`src/rtl/pe_pkg.sv`:
```
// Shared types and constants for the pe_horner processing element:
// operating modes, sequencer states, Q-format width and saturation limits.
package pe_pkg;

    typedef enum logic [1:0] {
        MODE_GEMM = 2'b00,
        MODE_DIV  = 2'b01,
        MODE_EXP  = 2'b10,
        MODE_LOG  = 2'b11
    } pe_mode_e;

    typedef enum logic [1:0] {
        ST_IDLE,
        ST_LOAD,
        ST_EVAL,
        ST_DONE
    } pe_state_e;

    localparam int PE_DEF_INT_BW = 5;
    localparam int PE_DEF_FRA_BW = 5;

    // Operand width: sign bit plus integer and fraction bits.
    function automatic int pe_w(input int int_bw, input int fra_bw);
        return int_bw + fra_bw + 1;
    endfunction

    function automatic int pe_sat_max(input int w);
        return (1 << (w - 1)) - 1;
    endfunction

    function automatic int pe_sat_min(input int w);
        return -(1 << (w - 1));
    endfunction

    localparam int PE_DEF_W       = PE_DEF_INT_BW + PE_DEF_FRA_BW + 1;
    localparam int PE_DEF_SAT_MAX = (1 << (PE_DEF_W - 1)) - 1;
    localparam int PE_DEF_SAT_MIN = -(1 << (PE_DEF_W - 1));

endpackage

```
`src/rtl/pe_coef_buf.sv`:
```
// Polynomial coefficient register file for pe_horner: TERMS x W entries,
// one synchronous write port, one combinational read port, async clear on rst_n.
module pe_coef_buf
#(
    parameter  int TERMS = 6,
    parameter  int W     = 11,
    localparam int AW    = $clog2(TERMS)
) (
    input  logic                clk,
    input  logic                rst_n,
    input  logic                we_i,
    input  logic [AW-1:0]       waddr_i,
    input  logic signed [W-1:0] wdata_i,
    input  logic [AW-1:0]       raddr_i,
    output logic signed [W-1:0] rdata_o
);

    logic signed [W-1:0] mem_q [TERMS];

    always_ff @(posedge clk or negedge rst_n) begin
        if (!rst_n) begin
            for (int i = 0; i < TERMS; i++) mem_q[i] <= '0;
        end else if (we_i) begin
            mem_q[waddr_i] <= wdata_i;
        end
    end

    assign rdata_o = mem_q[raddr_i];

endmodule

```
`src/rtl/pe_horner.sv`:
```
// Systolic PE: GEMM multiply-accumulate plus a self-sequenced Horner polynomial
// evaluator. Define PE_HORNER_SAT_EN for saturating renormalisation and the sat_o flag.
module pe_horner
    import pe_pkg::*;
#(
    parameter int INT_BW = PE_DEF_INT_BW,
    parameter int FRA_BW = PE_DEF_FRA_BW,
    parameter int MUL_BW = 16,
    parameter int ACC_BW = 32,
    parameter int TERMS  = 6
) (
    input  logic              clk,
    input  logic              rst_n,
    input  logic [1:0]        mode_i,
    input  logic              start_i,
    input  logic              reuse_i,
    input  logic [MUL_BW-1:0] x_i,
    input  logic [MUL_BW-1:0] wc_i,
    input  logic              wc_vld_i,
    input  logic [ACC_BW-1:0] o_i,
    output logic [MUL_BW-1:0] x_o,
    output logic [MUL_BW-1:0] wc_o,
    output logic [ACC_BW-1:0] o_o,
    output logic              busy_o,
    output logic              done_o
`ifdef PE_HORNER_SAT_EN
    ,
    output logic              sat_o
`endif
);

    localparam int W  = pe_w(INT_BW, FRA_BW);
    localparam int AW = $clog2(TERMS);

    pe_state_e                state_q, state_d;
    logic [AW-1:0]            idx_q, idx_d;
    logic signed [W-1:0]      acc_q, acc_d;
    logic signed [W-1:0]      xarg_q, xarg_d;
    logic [ACC_BW-1:0]        o_q, o_d;
    logic [MUL_BW-1:0]        x_q, wc_q;

    logic signed [W-1:0]      xq, wq, xin, win, coef_rd;
    logic signed [ACC_BW-1:0] o_in, gemm_sum, sum;
    logic                     buf_we;
    logic [AW-1:0]            rd_addr;

`ifdef PE_HORNER_SAT_EN
    localparam logic signed [ACC_BW-1:0] LIM_HI = ACC_BW'(pe_sat_max(W));
    localparam logic signed [ACC_BW-1:0] LIM_LO = ACC_BW'(pe_sat_min(W));
    logic sat_q, sat_d;

    function automatic logic clamps(input logic signed [ACC_BW-1:0] v);
        logic signed [ACC_BW-1:0] s;
        s = v >>> FRA_BW;
        return (s > LIM_HI) || (s < LIM_LO);
    endfunction
`endif

    // Drop the product's extra fraction bits and bring the result back to W bits.
    function automatic logic signed [W-1:0] renorm(input logic signed [ACC_BW-1:0] v);
        logic signed [ACC_BW-1:0] s;
        s = v >>> FRA_BW;
`ifdef PE_HORNER_SAT_EN
        if (s > LIM_HI) return W'(pe_sat_max(W));
        if (s < LIM_LO) return W'(pe_sat_min(W));
`endif
        return s[W-1:0];
    endfunction

    assign xq   = x_q[MUL_BW-1 -: W];
    assign wq   = wc_q[MUL_BW-1 -: W];
    assign xin  = x_i[MUL_BW-1 -: W];
    assign win  = wc_i[MUL_BW-1 -: W];
    assign o_in = o_i;

    assign gemm_sum = ACC_BW'(wq) * ACC_BW'(xq) + o_in;
    assign sum      = ACC_BW'(acc_q) * ACC_BW'(xarg_q) + (ACC_BW'(coef_rd) <<< FRA_BW);

    pe_coef_buf #(
        .TERMS (TERMS),
        .W     (W)
    ) u_buf (
        .clk     (clk),
        .rst_n   (rst_n),
        .we_i    (buf_we),
        .waddr_i (AW'(TERMS - 1) - idx_q),
        .wdata_i (win),
        .raddr_i (rd_addr),
        .rdata_o (coef_rd)
    );

    always_comb begin
        state_d = state_q;
        idx_d   = idx_q;
        acc_d   = acc_q;
        xarg_d  = xarg_q;
        o_d     = o_q;
        buf_we  = 1'b0;
        rd_addr = idx_q;
`ifdef PE_HORNER_SAT_EN
        sat_d   = sat_q;
`endif
        unique case (state_q)
            ST_IDLE: begin
                rd_addr = AW'(TERMS - 1);
                if (pe_mode_e'(mode_i) == MODE_GEMM) begin
                    o_d = gemm_sum;
                end else if (start_i) begin
                    xarg_d = xin;
`ifdef PE_HORNER_SAT_EN
                    sat_d  = 1'b0;
`endif
                    if (reuse_i) begin
                        state_d = ST_EVAL;
                        acc_d   = coef_rd;
                        idx_d   = AW'(TERMS - 2);
                    end else begin
                        state_d = ST_LOAD;
                        idx_d   = '0;
                    end
                end
            end
            ST_LOAD: begin
                if (wc_vld_i) begin
                    buf_we = 1'b1;
                    if (idx_q == '0) acc_d = win;
                    if (idx_q == AW'(TERMS - 1)) begin
                        state_d = ST_EVAL;
                        idx_d   = AW'(TERMS - 2);
                    end else begin
                        idx_d = idx_q + AW'(1);
                    end
                end
            end
            ST_EVAL: begin
                acc_d = renorm(sum);
`ifdef PE_HORNER_SAT_EN
                sat_d = sat_q | clamps(sum);
`endif
                if (idx_q == '0) begin
                    o_d     = sum;
                    state_d = ST_DONE;
                end else begin
                    idx_d = idx_q - AW'(1);
                end
            end
            ST_DONE: state_d = ST_IDLE;
        endcase
    end

    always_ff @(posedge clk or negedge rst_n) begin
        if (!rst_n) begin
            state_q <= ST_IDLE;
            idx_q   <= '0;
            acc_q   <= '0;
            xarg_q  <= '0;
            o_q     <= '0;
            x_q     <= '0;
            wc_q    <= '0;
`ifdef PE_HORNER_SAT_EN
            sat_q   <= 1'b0;
`endif
        end else begin
            state_q <= state_d;
            idx_q   <= idx_d;
            acc_q   <= acc_d;
            xarg_q  <= xarg_d;
            o_q     <= o_d;
            x_q     <= x_i;
            wc_q    <= wc_i;
`ifdef PE_HORNER_SAT_EN
            sat_q   <= sat_d;
`endif
        end
    end

    assign x_o    = x_q;
    assign wc_o   = wc_q;
    assign o_o    = o_q;
    assign busy_o = (state_q != ST_IDLE);
    assign done_o = (state_q == ST_DONE);
`ifdef PE_HORNER_SAT_EN
    assign sat_o  = sat_q;
`endif

endmodule

```
`config.mk`:
```
export PLATFORM = ihp-sg13g2
export DESIGN_NAME = pe_horner
export DESIGN_NICKNAME = d
export VERILOG_FILES = /design/src/rtl/pe_pkg.sv /design/src/rtl/pe_coef_buf.sv /design/src/rtl/pe_horner.sv
export SDC_FILE = /design/constraint.sdc
export NUM_CORES = 1
export LEC_CHECK = 0
export BUFFER_PORTS_ARGS = -buffer_cell sg13g2_buf_4
export CORE_ASPECT_RATIO = 1.2
export CORE_MARGIN = 20
export CORE_UTILIZATION = 60
export DETAILED_ROUTE_END_ITERATION = 6
export GPL_TIMING_DRIVEN = 0
export HOLD_SLACK_MARGIN = 0.05
export PLACE_DENSITY_LB_ADDON = 0.15
export SYNTH_ARGS = -nofsm -noshare
export SYNTH_HDL_FRONTEND = slang
export SYNTH_SLANG_ARGS = --single-unit
```
`constraint.sdc`:
```
create_clock -name clk -period 11.8 [get_ports clk]
set_input_delay 1.18 -clock clk [delete_from_list [all_inputs] [get_ports clk]]
set_output_delay 1.18 -clock clk [all_outputs]
set_load 0.005 [all_outputs]
```
# Word level (Yosys, flattened, before mapping)
# Index checks and enable logic that the tools add are counted.
# classes
mul	2
addsub	5
n_reduce_logical	12
eq_ne	13
bitwise_logic	3
order_cmp	3
muxes	32
# ops
operator	count
two-way mux 11 bit	8
bitwise mux 66 bit	1
two-way mux 32 bit	2
case mux 32 bit (2 select lines)	1
multiplier 11 x 11 -> 22 bit	2
binary-select mux 11 bit (select 3 bit)	1
demux 11 bit (select 3 bit)	1
case mux 11 bit (3 select lines)	1
adder 22 x 32 -> 32 bit	1
adder 22 x 16 -> 23 bit	1
two-way mux 3 bit	7
!= test 2 bit (second input constant)	9
two-way mux 2 bit	6
AND reduction 5 bit	2
case mux 3 bit (3 select lines)	1
greater-or-equal comparator 4 bit (second input constant)	2
NOT 3 -> 4 bit	2
case mux 2 bit (4 select lines)	1
AND reduction 3 bit	2
AND reduction 6 bit	1
== test 2 bit (second input constant)	2
zero test 2 bit	2
< comparator 4 x 1 -> 1 bit (second input constant)	1
nonzero test 2 bit	2
other kinds (10)	11
# totals
output_inout_bits	66
register_bits	157
in_bits	71

# Depth between registers and ports, before layout
# Gate-level depths: netlist of run 1.
# depth
word_depth	10
depth_mapped	41

# By module
# From an unflattened synthesis of run 1, not the netlist that was laid out.
# unflattened
hier_cells	3445
area_unflattened_um2	41607.7
# by_module_without_submodules
mod	instances	seq_area_each_um2	cells_per_inst	area_per_inst_um2
pe_horner	1	4458.0	3220	35938.1
pe_coef_buf	1	3233.3	225	5669.6

# Worst setup path before layout of run 1
# OpenSTA, ideal clock, no wires.
# synth_timing
kind	input -> register
from	input port o_i[10]
to	register o_q[30] (netlist: o_o[30])
path_slack_ns	7.132
t_arrival_ns	4.544
path_buffers	4
cell_stages	31
t_required_ns	11.677
setup_time_ns	0.123
cell_sequence	buf_1 > and2_1 > nor2_1 > or4_1 > xor2_1 > xnor2_1 > xnor2_1 > xnor2_1 > xnor2_1 > a21o_1 > nand4_1 > buf_1 > a21o_1 > a21o_1 > a221oi_1 > o21ai_1 > buf_2 > a221oi_1 > nor2_2 > o21ai_1 > a221oi_1 > o21ai_1 > a21oi_1 > or2_1 > a21oi_2 > or2_1 > buf_2 > nor2b_1 > xnor2_1 > or2_1 > o21ai_1
# synth_via
elab_chain_cells	3
# synth_lines
element	line	rtl
from (decl)	pe_horner.sv:20	input logic [ACC_BW-1:0] o_i,
adder 22 x 32 -> 32 bit	pe_horner.sv:76	assign gemm_sum = ACC_BW'(wq) * ACC_BW'(xq) + o_in;
two-way mux 32 bit	pe_horner.sv:106	if (pe_mode_e'(mode_i) == MODE_GEMM) begin
case mux 32 bit (2 select lines)	pe_horner.sv:103	unique case (state_q)
to (signal assigned)	pe_horner.sv:157	o_q <= '0;
to (signal assigned)	pe_horner.sv:168	o_q <= o_d;
to (decl)	pe_horner.sv:39	logic [ACC_BW-1:0] o_q, o_d;
# No other way between the ends. The select of a mux whose other input is x is not followed.
# A chain may end at the register's enable or synchronous reset.

# Worst setup path after layout of run 1
# layout_timing
from	register wc_q[5] (netlist: wc_o[5])
to	register o_q[30] (netlist: o_o[30])
# layout_via
elab_chain_cells	4
# layout_lines
element	line	rtl
from (decl)	pe_horner.sv:40	logic [MUL_BW-1:0] x_q, wc_q;
from (signal assigned)	pe_horner.sv:170	wc_q <= wc_i;
multiplier 11 x 11 -> 22 bit	pe_horner.sv:76	
adder 22 x 32 -> 32 bit	pe_horner.sv:76	
two-way mux 32 bit	pe_horner.sv:106	
case mux 32 bit (2 select lines)	pe_horner.sv:103	
# No other way between the ends. The select of a mux whose other input is x is not followed.

==> results.yml, run 1 <==
run_status:
  outcome: "finished, violations left"
  violations: "max-fanout violations"
yosys:
  synth_top_area_share_pct: 17.77
  synth_most_common_cell: "nand2_1"
  syn_avg_cell_area_um2: 12.04
  ys_ff_latch: 157
  synth_ff_type: "dfrbpq_1"
  synth.area.top_cells: "dfrbpq_1 (18%), xnor2_1 (15%), nand2_1 (8.2%)"
  yosysSeqAreaShare_pct: 17.77
  synth_common_cells: "nand2_1 (487), xnor2_1 (433), o21ai_1 (369)"
  synth_top_cell_by_area: "dfrbpq_1"
  ys_warn_count: 1
  syn_inst: 3595
  syn-num-nets: 3666
  synth.distinct_cells: 41
  syn_area_mm2: 0.04328
timing:
  drv_fanout: 1
  grt_setup_unrepaired: "no"
  hold_viol: 0
  holdWs_ns: 0.2945
  max_slew_margin_pct: 65.26
  slew_viol_final: 0
  max_freq_mhz: 174.9
  fin_crit_sh_pct: 48.45
  finalClockSkew_ns: 0.01707
  finalSetupViolCount: 0
  worst_pin_slew_ns: 0.8711
  period_needed_ns: 5.717
  tns_ns: 0
drt:
  dr.pass1.iters: 7
  vias_per_cell: 6.930
  final_antenna_net_count: 0
  routed_wl_um: 115700
  vias: 27390
  dr.first_iter.drc_count: 2355
  drc_errors: 0
  avgRoutedWirePerCell_um: 29.28
clocking:
  cts_tree: "built"
  cts_setup_buffers: 0
  h-tree-depth: 5
  cts_buffers: 49
  clockRootBuffer: "buf_16"
  clk_pin_slew_worst_paths_ns: 0.02
  ctsResizeCount: 0
  clk_latency_ns: 0.30
  cts.sinks: 157
  clock_path_buffers: 3
  cts_hold_buf: 0
die:
  core_region_area_mm2: 0.07125
  die_h_um: 334.2
  die_area_mm2: 0.09531
  taps: 0
  start_util_pct: 60.74
  rows: 77
  io_pins: 137
  die_width_um: 285.2
grt:
  grt_pass1_vias: 24790
  grt_start_max_net_pins: 17
  overflow: 0
  grt_pass1_wl_um: 174200
  antenna_found_initial: 1
  grt_usage_pct: 15.57
worst_setup_path:
  cp.arrival_ns: 5.88
  cp_max_fo: 8
  cp_slowest_cell: "o21ai_1"
  crit_required_ns: 11.96
  path_class: "reg2reg"
  end_kind: "flip-flop"
  cp-start-kind: "flip-flop"
  critPathMaxStageDelay_ns: 0.33
flow_run:
  max_cap_viol_count: 0
min_path:
  hold_path.class: "reg2reg"
finish:
  area_growth_pct: 12.11
  nNetsFinal: 4017
  fillers: 3673
  drive_gt1_share_pct: 8.741
  final_cells: 3952
placed_design:
  dp_cells: 3895
  gp_congestion: 0.5364
  port_buffers: 110
  dpl.hpwl_um: 97020
final cells by class:
class                      count  area (um2)  area share (%)
inverter                     110       606.0           1.249
clock inverter                 3       16.33         0.03365
clock buffer                  49        2223           4.581
buffer                       380        3977           8.197
multi-input combinational   2948       31010           63.90
sequential                   157        7691           15.85
antenna                        5       27.22         0.05609
timing repair buffer         300        2976           6.132
cells in the final DEF, fill, tap and decap left out, drive strengths merged, types with 25 or more instances in the layout:
master,instances
nor3,64
nand4,44
nor2b,62
dfrbpq,157
nand3b,25
xnor2,433
o21ai,369
and2,93
nand2,490
mux2,102
nand2b,72
nand3,75
inv,113
or2,81
a22oi,114
buf,729
nor2,288
a221oi,47
xor2,154
a21oi,266
a21o,88
per-stage QoR:
| stage | area, um2 | setup slack, ns | utilization, % |
|---|---|---|---|
| floorplan | 43280 | 7.132 | - |
| global placement | 44880 | 6.242 | 62.98 |
| detailed placement | 46260 | 6.038 | 64.92 |
| CTS | 48500 | 6.149 | 68.06 |
| global route | 48520 | 5.666 | 68.09 |
| finish | 48520 | 6.083 | 68.10 |
cells by family (layout without fill, tap and decap cells):
kind of cell              Yosys count  in the layout  share of synthesized area (%)
other                               0              5                              0
and+or+nand+nor                  1368           1368                          26.61
xor gates and xnor gates          587            587                          19.69
muxes                             109            109                          4.893
AOI/OAI and AO/OA                 884            884                          20.45
DFF                               157            157                          17.77
buffers and inverters             490            842                          10.59
worst paths after layout:
check | startpoint | to | slack, ns | cells past startpoint
worst max-delay path | wc_o[5]$_DFF_PN0_ | o_o[30]$_DFFE_PN0P_ | 6.08 | 34
worst min-delay path | o_o[1]$_DFFE_PN0P_ | o_o[1]$_DFFE_PN0P_ | 0.29 | 2
worst max register to register | wc_o[5]$_DFF_PN0_ | o_o[30]$_DFFE_PN0P_ | 6.08 | 34
worst min register to register | o_o[1]$_DFFE_PN0P_ | o_o[1]$_DFFE_PN0P_ | 0.29 | 2
max in group asynchronous | rst_n | u_buf.mem_q[42]$_DFFE_PN0P_ | 9.43 | 6
min in group asynchronous | rst_n | xarg_q[9]$_DFFE_PN0P_ | 1.31 | 2
worst max-delay path, delay by kind of cell (launching register included):
kind / cells / cell delay, ns
compound gates: 14 / 2.33
xor+xnor: 1 / 0.14
buf+inv: 8 / 1.32
flops: 1 / 0.26
simple gates: 11 / 1.53
registers in the layout, indices dropped and copies added (netlist names):
register,count
x_o,16
acc_q,11
xarg_q,11
o_o,32
state_q,2
u_buf.mem_q,66
wc_o,16
idx_q,3
metal layers:
metal | up-vias | GRT usage (%) | routed length (um)
Metal1 | 12850 | - | -
Metal5 | - | 0 | 285
Metal4 | 40 | 3.668 | 16110
Metal2 | 12570 | 40.84 | 56530
Metal3 | 1927 | 20.35 | 42790
Power of run 1 is not shown: default switching activity piles up to over one toggle a cycle in this logic, so the estimate is an artifact.
==> inputs of run 2 (changes only) <==
--- a/config.mk
+++ b/config.mk
@@ -5,6 +5,7 @@
 export SDC_FILE = /design/constraint.sdc
 export NUM_CORES = 1
 export LEC_CHECK = 0
+export ABC_AREA = 1
 export BUFFER_PORTS_ARGS = -buffer_cell sg13g2_buf_4
 export CORE_ASPECT_RATIO = 1.2
 export CORE_MARGIN = 20
==> constraint.sdc (replaced) <==
create_clock -name clk -period 5.7 [get_ports clk]
set_input_delay 0.57 -clock clk [delete_from_list [all_inputs] [get_ports clk]]
set_output_delay 0.57 -clock clk [all_outputs]
set_load 0.005 [all_outputs]
==> run 2 against run 1 <==
The flow still finishes with violations (max-fanout violations). Critical path depth increased by 6. Utilization increased by 0.77 points. Count of clock-buffer cells in the layout unchanged. Wire length decreased by 28%. Worst setup slack got worse by 5.4 ns. Sequential cell count unchanged. Hold slack got worse by 0.012 ns. Global-route usage decreased by 2.1 points. Critical path type unchanged. Highest routed layer unchanged.
==> results.yml, run 2 <==
yosys:
  synth_ff_type: "dfrbpq_1"
  synth_common_cells: "nand2_1 (514), xnor2_1 (321), inv_1 (313)"
  synth_top_area_share_pct: 21.75
  synth_most_common_cell: "nand2_1"
  synth.area.top_cells: "dfrbpq_1 (22%), xnor2_1 (13%), xor2_1 (11%)"
  synth.distinct_cells: 36
  syn_area_mm2: 0.03536
  synth_top_cell_by_area: "dfrbpq_1"
  syn_inst: 3014
  syn-num-nets: 3085
  syn_avg_cell_area_um2: 11.73
  yosysSeqAreaShare_pct: 21.75
  ys_warn_count: 1
  ys_ff_latch: 157
timing:
  hold_viol: 0
  grt_setup_unrepaired: "no"
  slew_viol_final: 0
  finalSetupViolCount: 0
  period_needed_ns: 4.990
  drv_fanout: 1
  tns_ns: 0
  worst_pin_slew_ns: 0.3649
  max_freq_mhz: 200.4
  max_slew_margin_pct: 85.45
  fin_crit_sh_pct: 87.55
  finalClockSkew_ns: 0.009607
worst_setup_path:
  cp-start-kind: "flip-flop"
  path_delay_family: "buffers and inverters"
  critPathMaxStageDelay_ns: 0.25
  cp.arrival_ns: 5.23
  r2r_cells: 40
  cp_common_cell: "nand2_2"
  path_class: "reg2reg"
  r2r_slack_ns: 0.71
  crit_buf_inv: 12
  cp_max_fo: 8
  worstReg2RegEnd: "o_o[30]$_DFFE_PN0P_"
  end_kind: "flip-flop"
  cp_slowest_cell: "buf_1"
  timing.rr.start: "idx_q[0]$_DFFE_PN0P_"
  crit_required_ns: 5.94
finish:
  largest_reg_flops: 66
  drive_gt1_share_pct: 10.14
  mostFrequentLayoutCells: "nand2_1 (514), xnor2_1 (321), inv_1 (316), xor2_1 (268), nor2_1 (246)"
  area_growth_pct: 12.41
  regMostFlops: "u_buf.mem_q"
  regArea_mm2: 0.007691
  layout_commonest_cell: "nand2_1"
  antenna_cells: 0
  fillers: 2966
  final_cells: 3325
  final_util_pct: 68.87
  multiInputGateArea_mm2: 0.02434
  design_area_mm2: 0.03975
  nNetsFinal: 3395
run_status:
  outcome: "finished, violations left"
  violations: "max-fanout violations"
placed_design:
  port_buffers: 136
  placed_cell_area_mm2: 0.03823
  dp_cells: 3273
  gp_congestion: 0.5240
  dpl.hpwl_um: 70350
grt:
  overflow: 0
  grt_pass1_vias: 19400
  grt_start_max_net_pins: 17
  metal2_usage_pct: 35.75
  antenna_found_initial: 0
  top_usage_layer: "Metal2"
  use_metal3_pct: 18.71
  use_metal4_pct: 1.647
  grt_pass1_wl_um: 128100
  grt_usage_pct: 13.51
drt:
  final_antenna_net_count: 0
  routed_wl_um: 83770
  drc_errors: 0
  dr.first_iter.drc_count: 1336
  avgRoutedWirePerCell_um: 25.19
  dr.pass1.iters: 5
  vias: 20470
  vias_per_cell: 6.155
flow_run:
  max_cap_viol_count: 0
min_path:
  hold_path.class: "in2reg"
  hold_path_depth: 1
  holdCritStartpoint: "wc_i[2]"
  min_to: "wc_o[2]$_DFF_PN0_"
clocking:
  cts_buffers: 49
  ctsResizeCount: 0
  clk_pin_slew_worst_paths_ns: 0.03
  cts.sinks: 157
  cts_setup_buffers: 0
  clockRootBuffer: "buf_8"
  cts_tree: "built"
  h-tree-depth: 5
  cts_hold_buf: 0
  clock_path_buffers: 3
  clk_latency_ns: 0.38
die:
  taps: 0
  rows: 69
  io_pins: 137
  die_width_um: 261.6
  die_h_um: 305.9
  die_area_mm2: 0.08003
  start_util_pct: 61.27
  core_region_area_mm2: 0.05771
[run 2: per-stage QoR]
stage / worst slack (ns) / hold slack, ns
3_5_place_dp: 0.7927 / 0.2805
3_3_place_gp: 1.562 / 0.2752
5_1_grt: 0.3111 / 0.2438
4_1_cts: 0.7845 / 0.2551
2_1_floorplan: 2.243 / 0.2655
6_report: 0.7095 / 0.2823
[run 2: how the worst max path moves through the flow]
stage,from,end,depth (start not counted)
detailed placement,idx_q[0]$_DFFE_PN0P_,o_o[24]$_DFFE_PN0P_,40
finish,idx_q[0]$_DFFE_PN0P_,o_o[30]$_DFFE_PN0P_,40
floorplan,state_q[0]$_DFFE_PN0P_,o_o[30]$_DFFE_PN0P_,40
CTS,idx_q[0]$_DFFE_PN0P_,o_o[24]$_DFFE_PN0P_,40
global placement,wc_o[8]$_DFF_PN0_,o_o[31]$_DFFE_PN0P_,41
global route,idx_q[0]$_DFFE_PN0P_,o_o[24]$_DFFE_PN0P_,40
[run 2: layout make-up]
cell class	count	area share (%)
Multi-Input combinational cell	2399	61.24
Sequential cell	157	19.35
Timing Repair Buffer	259	7.213
Inverter	323	4.524
Buffer	135	3.848
Clock buffer	49	3.784
Clock inverter	3	0.04108
[run 2: logic make-up (layout without fill, tap and decap cells)]
logic type	count (synthesis)	count (layout)	share of synthesized area, %
DFF	157	157	21.75
and+or+nand+nor	1238	1238	28.50
muxes	5	5	0.2566
AOI/OAI and AO/OA	567	567	15.90
buffers and inverters	458	769	9.411
xor gates and xnor gates	589	589	24.18
[run 2: worst register-to-register path, delay by kind of cell, from the launching register on]
family,cells,stage delay (ns)
buffers and inverters,12,1.77
DFF,1,0.17
and+or+nand+nor,18,1.48
AOI/OAI and AO/OA,3,0.30
xor gates and xnor gates,7,1.14
[run 2: per-layer routing]
metal	vias up	wire length, um	share of wire (%)
Metal5	-	94	0.11
Metal4	24	7376	8.8
Metal3	919	32430	39
Metal2	9289	43870	52
Metal1	10240	-	-
Power of run 2 is left out for the same reason.
==> inputs of run 3 (changes only) <==
--- a/config.mk
+++ b/config.mk
@@ -10,6 +10,7 @@
 export CORE_ASPECT_RATIO = 1.2
 export CORE_MARGIN = 20
 export CORE_UTILIZATION = 60
+export CTS_BUF_LIST = sg13g2_buf_16
 export DETAILED_ROUTE_END_ITERATION = 6
 export GPL_TIMING_DRIVEN = 0
 export HOLD_SLACK_MARGIN = 0.05
==> run 3 against run 2 <==
The run still ends with max-fanout violations unresolved. Count of clock-buffer cells in the layout stayed put. Largest cell class unchanged. Wire length increased by 1.3%. Critical path depth did not move. Via count rose by 0.75%. Worst setup slack worse by 0.050 ns. Global-route usage rose by 0.17 points. Highest routed layer unchanged. Sequential share of layout area fell by 0.34 points. Non-clock buffer count stayed put.
==> results.yml, run 3 (synthesis results as in run 2) <==
die:
  rows: 69
  start_util_pct: 61.27
  taps: 0
  die_width_um: 261.6
  core_region_area_mm2: 0.05771
  io_pins: 137
  die_area_mm2: 0.08003
  die_h_um: 305.9
run_status:
  violations: "max-fanout violations"
  outcome: "finished, violations left"
drt:
  dr.first_iter.drc_count: 1366
  dr_wl_metal3_um: 32660
  routed_wl_um: 84900
  drc_errors: 0
  drt-metal2-wl_um: 44300
  wl_metal4_um: 7814
  dr.pass1.iters: 5
  avgRoutedWirePerCell_um: 25.53
  final_antenna_net_count: 0
  vias_per_cell: 6.202
  vias: 20620
timing:
  drv_fanout: 1
  timing.final.ws_setup_ns: 0.6599
  period_needed_ns: 5.040
  finalClockSkew_ns: 0.007365
  tns_ns: 0
  worst_pin_slew_ns: 0.3645
  grt_setup_unrepaired: "no"
  hold_viol: 0
  max_slew_margin_pct: 85.46
  slew_viol_final: 0
  finalSetupViolCount: 0
  max_freq_mhz: 198.4
  fin_crit_sh_pct: 88.42
worst_setup_path:
  cp_slowest_cell: "buf_1"
  crit_required_ns: 5.85
  critPathMaxStageDelay_ns: 0.24
  startpoint: "idx_q[0]$_DFFE_PN0P_"
  path_class: "reg2reg"
  cp_max_fo: 8
  timing.rr.start: "idx_q[0]$_DFFE_PN0P_"
  cp-start-kind: "flip-flop"
  end_kind: "flip-flop"
  cp_common_cell: "nand2_2"
  cp.arrival_ns: 5.19
clocking:
  cts_tree: "built"
  cts.sinks: 157
  h-tree-depth: 5
  cts_setup_buffers: 0
  clock_path_buffers: 3
  clk_latency_ns: 0.29
  clockRootBuffer: "buf_16"
  cts_hold_buf: 0
  clk_pin_slew_worst_paths_ns: 0.02
  ctsResizeCount: 0
  cts_buffers: 49
finish:
  largest_reg_flops: 66
  antenna_cells: 0
  regMostFlops: "u_buf.mem_q"
  design_area_mm2: 0.04046
  layout_commonest_cell: "nand2_1"
  drive_gt1_share_pct: 10.14
  mostFrequentLayoutCells: "nand2_1 (514), xnor2_1 (321), inv_1 (316), xor2_1 (268), nor2_1 (246)"
  nNetsFinal: 3395
  area_growth_pct: 14.44
  final_util_pct: 70.11
  fillers: 2881
placed_design:
  dp_slack_ns: 0.7927
  port_buffers: 136
  gp_congestion: 0.5240
  dpl.hpwl_um: 70350
  placed_cell_area_mm2: 0.03823
grt:
  use_metal3_pct: 18.77
  metal2_usage_pct: 36.26
  top_usage_layer: "Metal2"
  antenna_found_initial: 0
  grt_usage_pct: 13.68
  grt_pass1_wl_um: 129600
  grt_start_max_net_pins: 17
  use_metal4_pct: 1.787
  grt_pass1_vias: 19480
  overflow: 0
min_path:
  holdCritStartpoint: "u_buf.mem_q[48]$_DFFE_PN0P_"
  hold_path.class: "reg2reg"
flow_run:
  max_cap_viol_count: 0
run 3: path summary, 6_finish.rpt:
check / endpoint / depth (start not counted) / slack (ns)
max: o_o[24]$_DFFE_PN0P_ / 40 / 0.66
min: u_buf.mem_q[48]$_DFFE_PN0P_ / 2 / 0.29
min reg2reg: u_buf.mem_q[48]$_DFFE_PN0P_ / 2 / 0.29
max reg2reg: o_o[24]$_DFFE_PN0P_ / 40 / 0.66
max in group asynchronous: u_buf.mem_q[58]$_DFFE_PN0P_ / 5 / 4.23
min in group asynchronous: wc_o[12]$_DFF_PN0_ / 3 / 0.92
run 3: worst max-delay path, delay by kind of cell (launching register included):
family                 cells  cell delay (ns)
flip-flops                 1             0.17
buffers and inverters     12             1.80
XOR/XNOR                   7             1.12
AO/OA/AOI/OAI              3             0.31
AND/OR/NAND/NOR           18             1.48
run 3: through the flow:
stage | cells | hold WS, ns
5_1_grt | 3325 | 0.2986
3_5_place_dp | 3273 | 0.2805
4_1_cts | 3325 | 0.2878
2_1_floorplan | 3014 | 0.2655
3_3_place_gp | 3150 | 0.2752
6_report | 3325 | 0.2888
run 3: final cells by class:
type	count	area [um2]	area share, %
multi-input cells	2399	24340	60.15
flip-flops and latches	157	7691	19.01
plain buffers	135	1530	3.780
clock inverters	3	16.33	0.04036
clock buffers	49	2223	5.493
inverters	323	1798	4.444
repair buffers	259	2867	7.085
run 3: metal layers:
metal   vias to the layer above  share of wire, %
Metal3                      958                38
Metal4                       19               9.2
Metal1                    10240                 -
Metal5                        -              0.15
Metal2                     9400                52
Power of run 3 is left out for the same reason.
